### config.mk
export PLATFORM = ihp-sg13g2
export DESIGN_NAME = rom_reader
export DESIGN_NICKNAME = d
export VERILOG_FILES = /design/src/rtl/rom_reader_pkg.sv /design/src/rtl/rom_reader.sv
export SDC_FILE = /design/constraint.sdc
export NUM_CORES = 1
export LEC_CHECK = 0
export ABC_CLOCK_PERIOD_IN_PS = 1900
export BUFFER_PORTS_ARGS = -buffer_cell sg13g2_buf_2
export CAP_MARGIN = 20
export CORE_MARGIN = 25
export CORE_UTILIZATION = 35
export CTS_CLUSTER_DIAMETER = 30
export DETAILED_ROUTE_END_ITERATION = 7
export GPL_ROUTABILITY_DRIVEN = 0
export PLACE_DENSITY = 0.56
export SYNTH_ARGS = -nofsm -noshare
export SYNTH_HDL_FRONTEND = slang
export SYNTH_SLANG_ARGS = --single-unit
### constraint.sdc
create_clock -name i_clk -period 1.9 [get_ports i_clk]
set_input_delay 0.38 -clock i_clk [delete_from_list [all_inputs] [get_ports i_clk]]
set_output_delay 0.38 -clock i_clk [all_outputs]
set_load 0.03 [all_outputs]
### src/rtl/rom_reader_pkg.sv
// Shared defaults and state encoding for the ROM sequencing reader.
package rom_reader_pkg;

  localparam int unsigned ADDR_W = 3;
  localparam int unsigned DATA_W = 4;
  localparam int unsigned SUM_W  = 8;

  typedef enum logic [1:0] {
    IDLE,
    FETCH,
    HOLD,
    DONE
  } state_t;

endpackage

### src/rtl/rom_reader.sv
// Walks a (possibly wrapping) ROM address range, streams each word out on a
// valid/ready port with a last flag, and keeps a running sum of accepted words.
module rom_reader #(
  parameter int unsigned ADDR_W = rom_reader_pkg::ADDR_W,
  parameter int unsigned DATA_W = rom_reader_pkg::DATA_W,
  parameter int unsigned SUM_W  = rom_reader_pkg::SUM_W
) (
  input  logic              i_clk,
  input  logic              i_rst,
  input  logic              i_start,
  input  logic [ADDR_W-1:0] i_first_addr,
  input  logic [ADDR_W-1:0] i_last_addr,
  output logic [ADDR_W-1:0] o_rom_addr_out,
  input  logic [DATA_W-1:0] i_rom_data_in,
  output logic [DATA_W-1:0] o_out_data,
  output logic              o_out_valid,
  input  logic              i_out_ready,
  output logic              o_out_last,
  output logic              o_busy,
  output logic              o_done,
  output logic [SUM_W-1:0]  o_sum
);
  import rom_reader_pkg::*;

  state_t            r_state;
  state_t            w_state_d;
  logic [ADDR_W-1:0] r_addr;
  logic [ADDR_W-1:0] r_end;
  logic [DATA_W-1:0] r_data;
  logic              r_last;
  logic [SUM_W-1:0]  r_sum;
  logic              w_accept;

  assign w_accept = (r_state == HOLD) && i_out_ready;

  always_comb begin
    w_state_d = r_state;
    unique case (r_state)
      IDLE:    if (i_start) w_state_d = FETCH;
      FETCH:   w_state_d = HOLD;
      HOLD:    if (i_out_ready) w_state_d = r_last ? DONE : FETCH;
      DONE:    w_state_d = IDLE;
      default: w_state_d = IDLE;
    endcase
  end

  always_ff @(posedge i_clk) begin
    if (i_rst) begin
      r_state <= IDLE;
      r_addr  <= '0;
      r_end   <= '0;
      r_data  <= '0;
      r_last  <= 1'b0;
      r_sum   <= '0;
    end else begin
      r_state <= w_state_d;
      if ((r_state == IDLE) && i_start) begin
        r_addr <= i_first_addr;
        r_end  <= i_last_addr;
        r_sum  <= '0;
      end
      if (r_state == FETCH) begin
        r_data <= i_rom_data_in;
        r_last <= (r_addr == r_end);
      end
      if (w_accept) begin
        r_sum <= r_sum + SUM_W'(r_data);
        // Natural overflow of the add gives the 7 -> 0 wrap.
        if (!r_last) r_addr <= r_addr + ADDR_W'(1);
      end
    end
  end

  assign o_rom_addr_out = r_addr;
  assign o_out_data     = r_data;
  assign o_out_last     = r_last;
  assign o_out_valid    = (r_state == HOLD);
  assign o_busy         = (r_state != IDLE);
  assign o_done         = (r_state == DONE);
  assign o_sum          = r_sum;

endmodule
Word-level counts from Yosys, hierarchy flattened. Cells that the tools add are included.

$add $sub $neg: 2. Multiply operators: 0. Div/mod/pow operators: 0. $lt $le $gt $ge: 0. Eq/ne operators: 6. Shifts and indexed selects: 0. Mux-type cells: 9. Bitwise operators: 0. Reductions and logical operators: 6.

Operator list (number): $mux W8 (2); $mux W3 (3); $add A8 B4 Y8 (1); $pmux W2 S4 (1); $mux W2 (3); $eq A2 B2 Y1 const B (2); $reduce_bool A2 Y1 (2); $add A3 B1 Y3 const B (1); $eq A3 B3 Y1 (1); $eq A2 B1 Y1 const B (1); $logic_and A1 B1 Y1 (2); $logic_not A2 Y1 (1); $ne A2 B1 Y1 const B (1); $ne A2 B2 Y1 const B (1); $reduce_and A2 Y1 (1).

Register bits after elaboration: 21. Latch bits: 0. Bits in writable memories: 0. Memory bits (read-only): 0. Input bits: 14. Output and inout port bits: 19. Logic and storage cells: 29. Memories kept: 0.

Depth between registers and ports, before layout. Gate-level depths: netlist of run 1.

Depth in word-level cells: 5. Mapped depth: 6. Depth with buffers taken out: 5.

Least setup slack after synthesis of run 1. No wires, ideal clock.

Path kind: flip-flop to flip-flop. Start point: register r_data[0], in the netlist o_out_data[0]. End point: register r_sum[6], in the netlist o_sum[6]. Arrival: 1.093 ns. Required time: 1.776 ns. Path slack: 0.683 ns. Stages on the path, launching flop included: 6. Path buffers: 0. Clock period less this slack: 1.217 ns. Path through: dfrbpq_1 > nand2_2 > o21ai_1 > a21o_2 > a221oi_1 > or4_1.

Longest elaborated chain between the ends: 2.

Ends and longest elaborated chain: from (decl) (line rom_reader.sv:29) `logic [DATA_W-1:0] r_data;`; from (signal assigned) (line rom_reader.sv:63) `r_data <= i_rom_data_in;`; $add A8 B4 Y8 (line rom_reader.sv:67) `r_sum <= r_sum + SUM_W'(r_data);`; $mux W8 (line rom_reader.sv:66) `if (w_accept) begin`; to (signal assigned) (line rom_reader.sv:67); to (decl) (line rom_reader.sv:31) `logic [SUM_W-1:0] r_sum;`.

No other way between the ends. A chain may end at the register's enable or synchronous reset.

Worst setup path after layout of run 1.
Start point: register r_data[1], in the netlist o_out_data[1]. End point: register r_sum[6], in the netlist o_sum[6].

The elaborated chain is that of the path after synthesis.

==> flow_summary.yaml, run 1 <==
run_status:
  outcome: "finished clean"
sta:
  hold_ws_ps: 322
  fin_crit_sh_pct: 66.4
  hold_viol: 0
  fmax_ghz: 0.792
  clock-skew-final_ps: 1.34
  relSlewSlack_pct: 85.5
  final-setup-viol-count: 0
  post-route-min-period_ps: 1260
  rsz0062_at_grt: "false"
  drv_fanout: 0
  slew_viol_final: 0
  tightest_slew_ps: 363
  setup_ws_ps: 638
  setup_tns_ps: 0
placed_design:
  dp_slack_ps: 635
  post-dp-hpwl_um: 3990
  port_buffers: 32
die:
  boundaryPins: 33
  die_h_um: 131
  core_area_um2: 6360
  initial_core_util_pct: 36.0
  tap_cells: 0
  die_area_um2: 17100
  fp.dieW_um: 131
  rows: 21
route:
  metal2_length_um: 2900
  num_vias: 1236
  drcViolationCount: 0
  routed_wl_um: 4980
  dr.pass1.iters: 4
  routed-wl-metal3_um: 1970
  postRouteAntennaNets: 0
  drt_iter0_drc: 56
  wl_metal4_um: 121
  vias_per_cell: 5.70
  wl_per_cell_um: 23.0
pwr:
  powerDensity_nw_per_um2: 335
  p_leak_nw: 227
  peakVddDrop_mv: 5.03
clock_network:
  insertion_delay_ps: 190
  clock-sinks: 21
  htree_levels: 2
  ctsResizeCount: 0
  cts_tree: "built"
  path_clk_slew_ps: 50
  cts_made_buffers: 5
  cts-root-buf: "buf_4"
  clockBufferDepth: 2
  holdBufCountCts: 0
  cts_setup_buffers: 0
yosys:
  synth_top_area_cell: "dfrbpq_1"
  synthMostInstantiatedCell: "nand2_1"
  yosysTopAreaCellShare_pct: 44.9
  ys_warn_count: 1
  yosysUniqueCellTypes: 30
  synth_area_leaders: "dfrbpq_1 (45%), a21oi_1 (8.3%), nand2_1 (7.0%), nor2_1 (4.1%), a221oi_1 (3.2%)"
  syn_inst: 156
  netlist_area_um2: 2290
  avgSynthCellArea_um2: 14.7
  synth-seq-cells: 21
  ys_top_cells_by_count: "nand2_1 (22), a21oi_1 (21), dfrbpq_1 (21)"
  ys_seq_area_share_pct: 44.9
  ys.flop_type: "dfrbpq_1"
final_layout:
  nets: 230
  synthToLayoutAreaGrowth_pct: 23.2
  antenna_cells: 0
  layout-drive-gt1-share_pct: 18.9
  fillers: 421
critical_path:
  slowest_stage: "o21ai_1"
  crit_path_end_kind: "register"
  critical_path_class: "register to register"
  path_cells: "nor2_1 > o21ai_1 > a21o_2 > a221oi_1 > or4_1"
  start_kind: "register"
  crit_path_max_incr_delay_ps: 300
  required_ps: 1980
  cp_max_fo: 7
  crit_arrival_ps: 1340
global_routing:
  grt_usage_pct: 4.07
  grt_first_pass_wirelength_um: 7790
  grt_pass1_vias: 1183
  grt_max_degree: 9
  grt_antenna_before_repair: 0
  overflow: 0
hold_path:
  hp-class: "register to register"
flow_run:
  maxCapViolCount: 0
-- layout make-up --
| type | count | area (µm²) | area share, % |
|---|---|---|---|
| flip-flops and latches | 21 | 1030 | 36.4 |
| tie cells | 21 | 152 | 5.39 |
| multi-input cells | 125 | 1200 | 42.6 |
| clock buffers | 5 | 72.6 | 2.57 |
| clock inverters | 3 | 16.3 | 0.578 |
| repair buffers | 36 | 319 | 11.3 |
| inverters | 6 | 32.7 | 1.16 |
-- final timing paths --
check                             start                     to  slack (ps)  cells after the start
max          o_out_data[1]$_SDFFE_PP0P_  o_sum[6]$_SDFFE_PP0P_         640                      5
min               r_end[1]$_SDFFE_PP0P_  r_end[1]$_SDFFE_PP0P_         320                      2
max reg2reg  o_out_data[1]$_SDFFE_PP0P_  o_sum[6]$_SDFFE_PP0P_         640                      5
min reg2reg       r_end[1]$_SDFFE_PP0P_  r_end[1]$_SDFFE_PP0P_         320                      2
-- layout by cell type (no fill, tap or decap), drive strengths merged --
cell / instances
mux2: 1
and3: 1
nor2: 13
nand2: 23
a21oi: 22
a21o: 3
nor4: 2
xnor2: 3
or2: 1
buf: 41
nand2b: 7
nand3b: 3
o21ai: 7
nand4: 3
a221oi: 5
xor2: 2
inv: 9
nor2b: 6
and4: 1
tiehi: 21
and2: 6
nand3: 6
dfrbpq: 21
nor3: 5
or4: 2
a22oi: 3
-- registers in the layout, summed over array words and instances, names as in the netlist --
signal and flops:
o_rom_addr_out 3, r_state 2, o_out_data 4, r_end 3, o_sum 8, o_out_last 1
-- report_power, final --
part	total (W)	switching, W	internal (W)
registers	0.000634	0.0000143	0.000619
clock network	0.000212	0.000110	0.000102
logic	0.000100	0.0000620	0.0000380
-- critical path: cells and delay by family, from the launching register on --
| kind | cells | cell delay, ps |
|---|---|---|
| compound gates | 3 | 580 |
| simple gates | 2 | 320 |
| flops | 1 | 240 |
-- cell families after synthesis --
| family | Yosys count | synth area share [%] |
|---|---|---|
| mux | 1 | 0.791 |
| flops | 21 | 44.9 |
| simple gates | 79 | 30.5 |
| xor+xnor | 5 | 3.16 |
| other cells | 1 | 0.316 |
| buf+inv | 9 | 2.37 |
| compound gates | 40 | 18.0 |
-- per-stage QoR --
| step | utilization, % | cell area [µm²] | std cells | power, W |
|---|---|---|---|---|
| floorplan | - | 2440 | 176 | 0.000703 |
| global placement | 43.0 | 2740 | 209 | 0.000740 |
| CTS | 44.4 | 2830 | 217 | 0.000956 |
| global route | 44.4 | 2830 | 217 | 0.000987 |
| detailed placement | 43.0 | 2740 | 209 | 0.000743 |
| finish | 44.4 | 2830 | 217 | 0.000946 |
-- per-layer routing --
| layer | part of all wire (%) | up-vias | track usage (%) |
|---|---|---|---|
| Metal1 | - | 668 | - |
| Metal2 | 58 | 544 | 11.0 |
| Metal3 | 39 | 24 | 5.86 |
| Metal4 | 2.4 | 0 | 0 |
| Metal5 | 0 | - | 0 |
Note: power is estimated with default switching activity, not from simulation.
==> run 2: changes to the inputs <==
--- a/config.mk
+++ b/config.mk
@@ -5,7 +5,8 @@
 export SDC_FILE = /design/constraint.sdc
 export NUM_CORES = 1
 export LEC_CHECK = 0
-export ABC_CLOCK_PERIOD_IN_PS = 1900
+export ABC_AREA = 1
+export ABC_CLOCK_PERIOD_IN_PS = 1300
 export BUFFER_PORTS_ARGS = -buffer_cell sg13g2_buf_2
 export CAP_MARGIN = 20
 export CORE_MARGIN = 25
@@ -13,7 +14,7 @@
 export CTS_CLUSTER_DIAMETER = 30
 export DETAILED_ROUTE_END_ITERATION = 7
 export GPL_ROUTABILITY_DRIVEN = 0
-export PLACE_DENSITY = 0.56
+export PLACE_DENSITY = 0.57
 export SYNTH_ARGS = -nofsm -noshare
 export SYNTH_HDL_FRONTEND = slang
 export SYNTH_SLANG_ARGS = --single-unit
==> constraint.sdc (replaced) <==
create_clock -name i_clk -period 1.3 [get_ports i_clk]
set_input_delay 0.26 -clock i_clk [delete_from_list [all_inputs] [get_ports i_clk]]
set_output_delay 0.26 -clock i_clk [all_outputs]
set_load 0.03 [all_outputs]
==> run 2 against run 1 <==
Net effect:
- sequential power grew 48%
- clock power grew 41%
- utilization grew 2.8 points
- largest cell class is now flip-flops and latches
==> flow_summary.yaml, run 2 <==
run_status:
  outcome: "finished clean"
clock_network:
  cts-root-buf: "buf_4"
  clockBufferDepth: 2
  cts_tree: "built"
  insertion_delay_ps: 190
  holdBufCountCts: 0
  htree_levels: 2
  cts_made_buffers: 5
  path_clk_slew_ps: 40
  clock-sinks: 21
sta:
  slew_viol_final: 0
  setup_tns_ps: 0
  relSlewSlack_pct: 89.4
  drv_fanout: 0
  tightest_slew_ps: 265
  fmax_ghz: 0.893
  fin_crit_sh_pct: 86.1
  post-route-min-period_ps: 1120
  hold_viol: 0
  final-setup-viol-count: 0
  clock-skew-final_ps: 3.05
  rsz0062_at_grt: "false"
yosys:
  ys.flop_type: "dfrbpq_1"
  netlist_area_um2: 2000
  yosysTopAreaCellShare_pct: 51.5
  synth-seq-cells: 21
  yosysUniqueCellTypes: 18
  synth_area_leaders: "dfrbpq_1 (51%), a21oi_1 (9.5%), nand2_1 (6.5%), o21ai_1 (6.4%), nor2_1 (4.7%)"
  synth_top_area_cell: "dfrbpq_1"
  ys_top_cells_by_count: "a21oi_1 (21), dfrbpq_1 (21), nand2_1 (18)"
  syn_inst: 135
  ys_seq_area_share_pct: 51.5
  avgSynthCellArea_um2: 14.8
  ys_warn_count: 1
route:
  drcViolationCount: 0
  drt_iter0_drc: 31
  wl_per_cell_um: 20.5
  vias_per_cell: 5.00
  routed-wl-metal3_um: 1860
  maxUsedRoutingLayer: "Metal4"
  routed_wl_um: 4040
  metal2_length_um: 2140
  postRouteAntennaNets: 0
  dr.pass1.iters: 4
  wl_metal4_um: 37
  num_vias: 985
hold_path:
  hp-class: "primary input to register"
  hold_path_depth: 3
critical_path:
  cp_max_fo: 4
  crit_arrival_ps: 1190
  critical_path_class: "register to register"
  crit_path_end_kind: "register"
  required_ps: 1370
  worst-r2r-cell-count: 10
  start_kind: "register"
final_layout:
  final_common_cell: "buf_2"
  postLayoutCoreUtil_pct: 47.2
  largest_reg_flops: 8
  nets: 210
  synthToLayoutAreaGrowth_pct: 27.0
  instances_no_fill: 197
  antenna_cells: 0
  layout_common_cells: "buf_2 (32), a21oi_1 (21), dfrbpq_1 (21), tiehi (21), inv_1 (20)"
  final_area_um2: 2540
  layout-drive-gt1-share_pct: 21.8
die:
  fp.dieW_um: 126
  initial_core_util_pct: 37.2
  core_area_um2: 5380
  tap_cells: 0
  rows: 19
  die_h_um: 126
  boundaryPins: 33
  die_area_um2: 15800
pwr:
  peakVddDrop_mv: 3.30
  p_switching_w: 0.000267
  p_int_w: 0.00112
  power_frac_seq_pct: 67.5
  switching_share_pct: 19.3
  p_leak_nw: 183
  powerDensity_nw_per_um2: 546
  clockPowerShare_pct: 21.5
  combinationalPowerShare_pct: 11.0
global_routing:
  grt_pass1_vias: 1028
  grt_max_degree: 8
  grt_first_pass_wirelength_um: 6470
  grt_usage_pct: 3.78
  grt_antenna_before_repair: 0
  overflow: 0
placed_design:
  post-dp-hpwl_um: 3350
  place_area_um2: 2440
  port_buffers: 32
  dp_cells: 188
flow_run:
  maxCapViolCount: 0
## run 2: critical path, cell delays in order, from the launching register on
cell and delay [ps]:
dfrbpq_1 220, nand2_2 80, o21ai_1 140, nand2_2 70
nand2_2 50, nand2_2 50, nand2_2 50, nand4_1 160
nand2_1 60, nand2_1 50, nor2_1 60
## run 2: cells by family (layout without fill, tap and decap cells)
logic type      after synthesis  in the layout  synth area share, %
xor+xnor                      6              6                 4.36
other cells                   1             21                0.363
compound gates               39             39                 18.4
flops                        21             21                 51.5
simple gates                 47             47                 19.3
buf+inv                      21             63                 6.08
## run 2: cell type report
cell class / instances / area [µm²]
Multi-Input combinational cell: 92 / 842
Clock inverter: 3 / 16.3
Inverter: 17 / 92.5
Tie cell: 21 / 152
Clock buffer: 5 / 72.6
Sequential cell: 21 / 1030
Fill cell: 343 / 2840
Timing Repair Buffer: 38 / 334
## run 2: stage by stage
step                      setup slack, ps  total power [W]  hold WS, ps
final                                 181          0.00139          229
after global routing                 39.3          0.00145          224
after CTS                             127          0.00140          223
after detailed placement              147          0.00110          308
after global placement                150          0.00110          307
after floorplan                       132          0.00104          319
## run 2: final timing paths
path,from,end,slack [ps]
worst max-delay path,o_out_data[0]$_SDFFE_PP0P_,o_sum[7]$_SDFFE_PP0P_,180
worst min-delay path,i_rom_data_in[1],o_out_data[1]$_SDFFE_PP0P_,230
worst max register to register,o_out_data[0]$_SDFFE_PP0P_,o_sum[7]$_SDFFE_PP0P_,180
worst min register to register,o_sum[6]$_SDFFE_PP0P_,o_sum[6]$_SDFFE_PP0P_,320
## run 2: per-layer routing
layer | GRT usage, % | vias to the layer above
Metal5 | 0 | -
Metal4 | 0 | 0
Metal3 | 6.33 | 10
Metal2 | 9.06 | 414
Metal1 | - | 561
## run 2: timing repair
action	in CTS	in global routing
setup buffers	0	1
endpoints found under the hold margin	0	0
setup endpoints to repair	0	1
gates resized for setup	0	0
## run 2: power by group through the flow
| stage | registers (W) | logic (W) | clock network, W |
|---|---|---|---|
| 2_1_floorplan | 0.000962 | 0.0000810 | 0 |
| 3_3_place_gp | 0.000946 | 0.000153 | 0 |
| 3_5_place_dp | 0.000948 | 0.000154 | 0 |
| 4_1_cts | 0.000936 | 0.000155 | 0.000313 |
| 5_1_grt | 0.000939 | 0.000171 | 0.000343 |
| 6_report | 0.000936 | 0.000152 | 0.000298 |
==> run 3: changes to the inputs <==
--- a/config.mk
+++ b/config.mk
@@ -7,7 +7,7 @@
 export LEC_CHECK = 0
 export ABC_AREA = 1
 export ABC_CLOCK_PERIOD_IN_PS = 1300
-export BUFFER_PORTS_ARGS = -buffer_cell sg13g2_buf_2
+export BUFFER_PORTS_ARGS = -buffer_cell sg13g2_buf_4
 export CAP_MARGIN = 20
 export CORE_MARGIN = 25
 export CORE_UTILIZATION = 35
==> run 3 against run 2 <==
Net effect:
- design area rose by 6.6%
- total power is 1.7% higher
- sequential share of layout area fell by 2.5 points
- global-route usage rose by 0.15 points
- combinational power up 13%
- clock-buffer cell count is the same
- critical path depth is the same
- flip-flop and latch count unchanged
- hold slack got worse by 4.8 ps
- final cell count down 0.51%
- first-iteration DRC count fell by 9.7%
- non-clock buffer count fell by 1
==> flow_summary.yaml, run 3 (same netlist as run 2, synthesis figures left out) <==
run_status:
  outcome: "finished clean"
global_routing:
  overflow: 0
  grt_pass1_vias: 1024
  grt_first_pass_wirelength_um: 6620
  grt_usage_pct: 3.93
  grt_antenna_before_repair: 0
  grt_max_degree: 9
hold_path:
  hp-start: "i_rom_data_in[3]"
  hp-class: "primary input to register"
  hold_path_depth: 3
  min_to: "o_out_data[3]$_SDFFE_PP0P_"
die:
  tap_cells: 0
  fp.dieW_um: 126
  core_area_um2: 5380
  boundaryPins: 33
  die_area_um2: 15800
  initial_core_util_pct: 37.2
  die_h_um: 126
  rows: 19
clock_network:
  cts-root-buf: "buf_4"
  cts_made_buffers: 5
  htree_levels: 2
  clock-sinks: 21
  path_clk_slew_ps: 40
  insertion_delay_ps: 190
  clockBufferDepth: 2
  cts_tree: "built"
  ctsResizeCount: 0
final_layout:
  nets: 209
  largest_reg_flops: 8
  synthToLayoutAreaGrowth_pct: 35.3
  fillers: 335
  layout-drive-gt1-share_pct: 21.9
  instances_no_fill: 196
  final_common_cell: "buf_4"
  multi_input_area_um2: 842
  seqCellArea_um2: 1030
  antenna_cells: 0
  layout_common_cells: "buf_4 (37), a21oi_1 (21), dfrbpq_1 (21), tiehi (21), inv_1 (20)"
critical_path:
  cp_max_fo: 4
  worst-r2r-cell-count: 10
  slowest_stage: "dfrbpq_1"
  cpMostUsedCell: "nand2_2"
  critical_path_class: "register to register"
  required_ps: 1370
  r2r-start: "o_out_data[0]$_SDFFE_PP0P_"
  crit_path_max_incr_delay_ps: 230
  crit_path_end_kind: "register"
  path_cells: "nand2_2 > o21ai_1 > nand2_2 > nand2_2 > nand2_2 > nand2_2 > nand4_1 > nand2_1 > nand2_1 > nor2_1"
  timing.rr.end: "o_sum[7]$_SDFFE_PP0P_"
  r2r_setup_slack_ps: 150
  crit_arrival_ps: 1220
  start_kind: "register"
sta:
  fin_crit_sh_pct: 88.8
  slew_viol_final: 0
  clock-skew-final_ps: 2.09
  drv_fanout: 0
  rsz0062_at_grt: "false"
  fmax_ghz: 0.866
  tightest_slew_ps: 282
  post-route-min-period_ps: 1150
  hold_viol: 0
  final-setup-viol-count: 0
  relSlewSlack_pct: 88.8
  setup_tns_ps: 0
route:
  num_vias: 981
  vias_per_cell: 5.01
  dr.pass1.iters: 4
  routed_wl_um: 4140
  drt_iter0_drc: 28
  wl_per_cell_um: 21.1
  drcViolationCount: 0
  postRouteAntennaNets: 0
placed_design:
  port_buffers: 32
  post-dp-hpwl_um: 3400
  dp_cells: 187
flow_run:
  maxCapViolCount: 0
pwr:
  p_leak_nw: 178
  peakVddDrop_mv: 3.77
  finalPower_w: 0.00141
  powerDensity_nw_per_um2: 521
[run 3: metal layers]
| layer | track usage (%) | wire length [µm] |
|---|---|---|
| Metal2 | 9.80 | 2300 |
| Metal4 | 0 | 28 |
| Metal5 | 0 | 0 |
| Metal3 | 6.31 | 1810 |
[run 3: worst max-delay path: cells and delay by family, from the launching register on]
family,cells,cell delay (ps)
simple gates,9,650
flops,1,230
compound gates,1,150
[run 3: timing repair]
action / CTS / global route
hold buffers: 0 / 0
setup buffers: 0 / 1
endpoints found under the setup margin: 0 / 1
[run 3: how the worst max path moves through the flow]
| stage | endpoint | from | depth (start not counted) | slack [ps] |
|---|---|---|---|---|
| 2_1_floorplan | o_sum[7]$_SDFFE_PP0P_ | r_state[1]$_SDFFE_PP0P_ | 8 | 130 |
| 4_1_cts | o_sum[7]$_SDFFE_PP0P_ | o_out_data[0]$_SDFFE_PP0P_ | 10 | 80 |
| 3_5_place_dp | o_sum[7]$_SDFFE_PP0P_ | o_out_data[0]$_SDFFE_PP0P_ | 10 | 100 |
| 5_1_grt | o_sum[7]$_SDFFE_PP0P_ | o_out_data[0]$_SDFFE_PP0P_ | 10 | 30 |
| 3_3_place_gp | o_sum[7]$_SDFFE_PP0P_ | o_out_data[0]$_SDFFE_PP0P_ | 10 | 150 |
| 6_report | o_sum[7]$_SDFFE_PP0P_ | o_out_data[0]$_SDFFE_PP0P_ | 10 | 150 |
[run 3: metrics by stage]
stage | area (µm²) | worst slack [ps] | hold slack [ps] | util, %
after floorplan | 2140 | 132 | 319 | -
after global placement | 2610 | 150 | 317 | 48.5
after detailed placement | 2610 | 97.8 | 325 | 48.5
after CTS | 2700 | 76.7 | 218 | 50.2
after global routing | 2710 | 33.7 | 207 | 50.3
final | 2710 | 145 | 224 | 50.3
[run 3: area by class of cell]
class,count,share of cell area (%)
clock inverters,3,0.604
clock buffers,5,2.68
inverters,17,3.42
flip-flops and latches,21,38.0
repair buffers,37,18.5
tie cells,21,5.63
multi-input cells,92,31.1
[run 3: where the power goes]
group | internal, W | switching, W
Sequential | 0.000915 | 0.0000222
Combinational | 0.0000751 | 0.0000962
Clock | 0.000149 | 0.000153
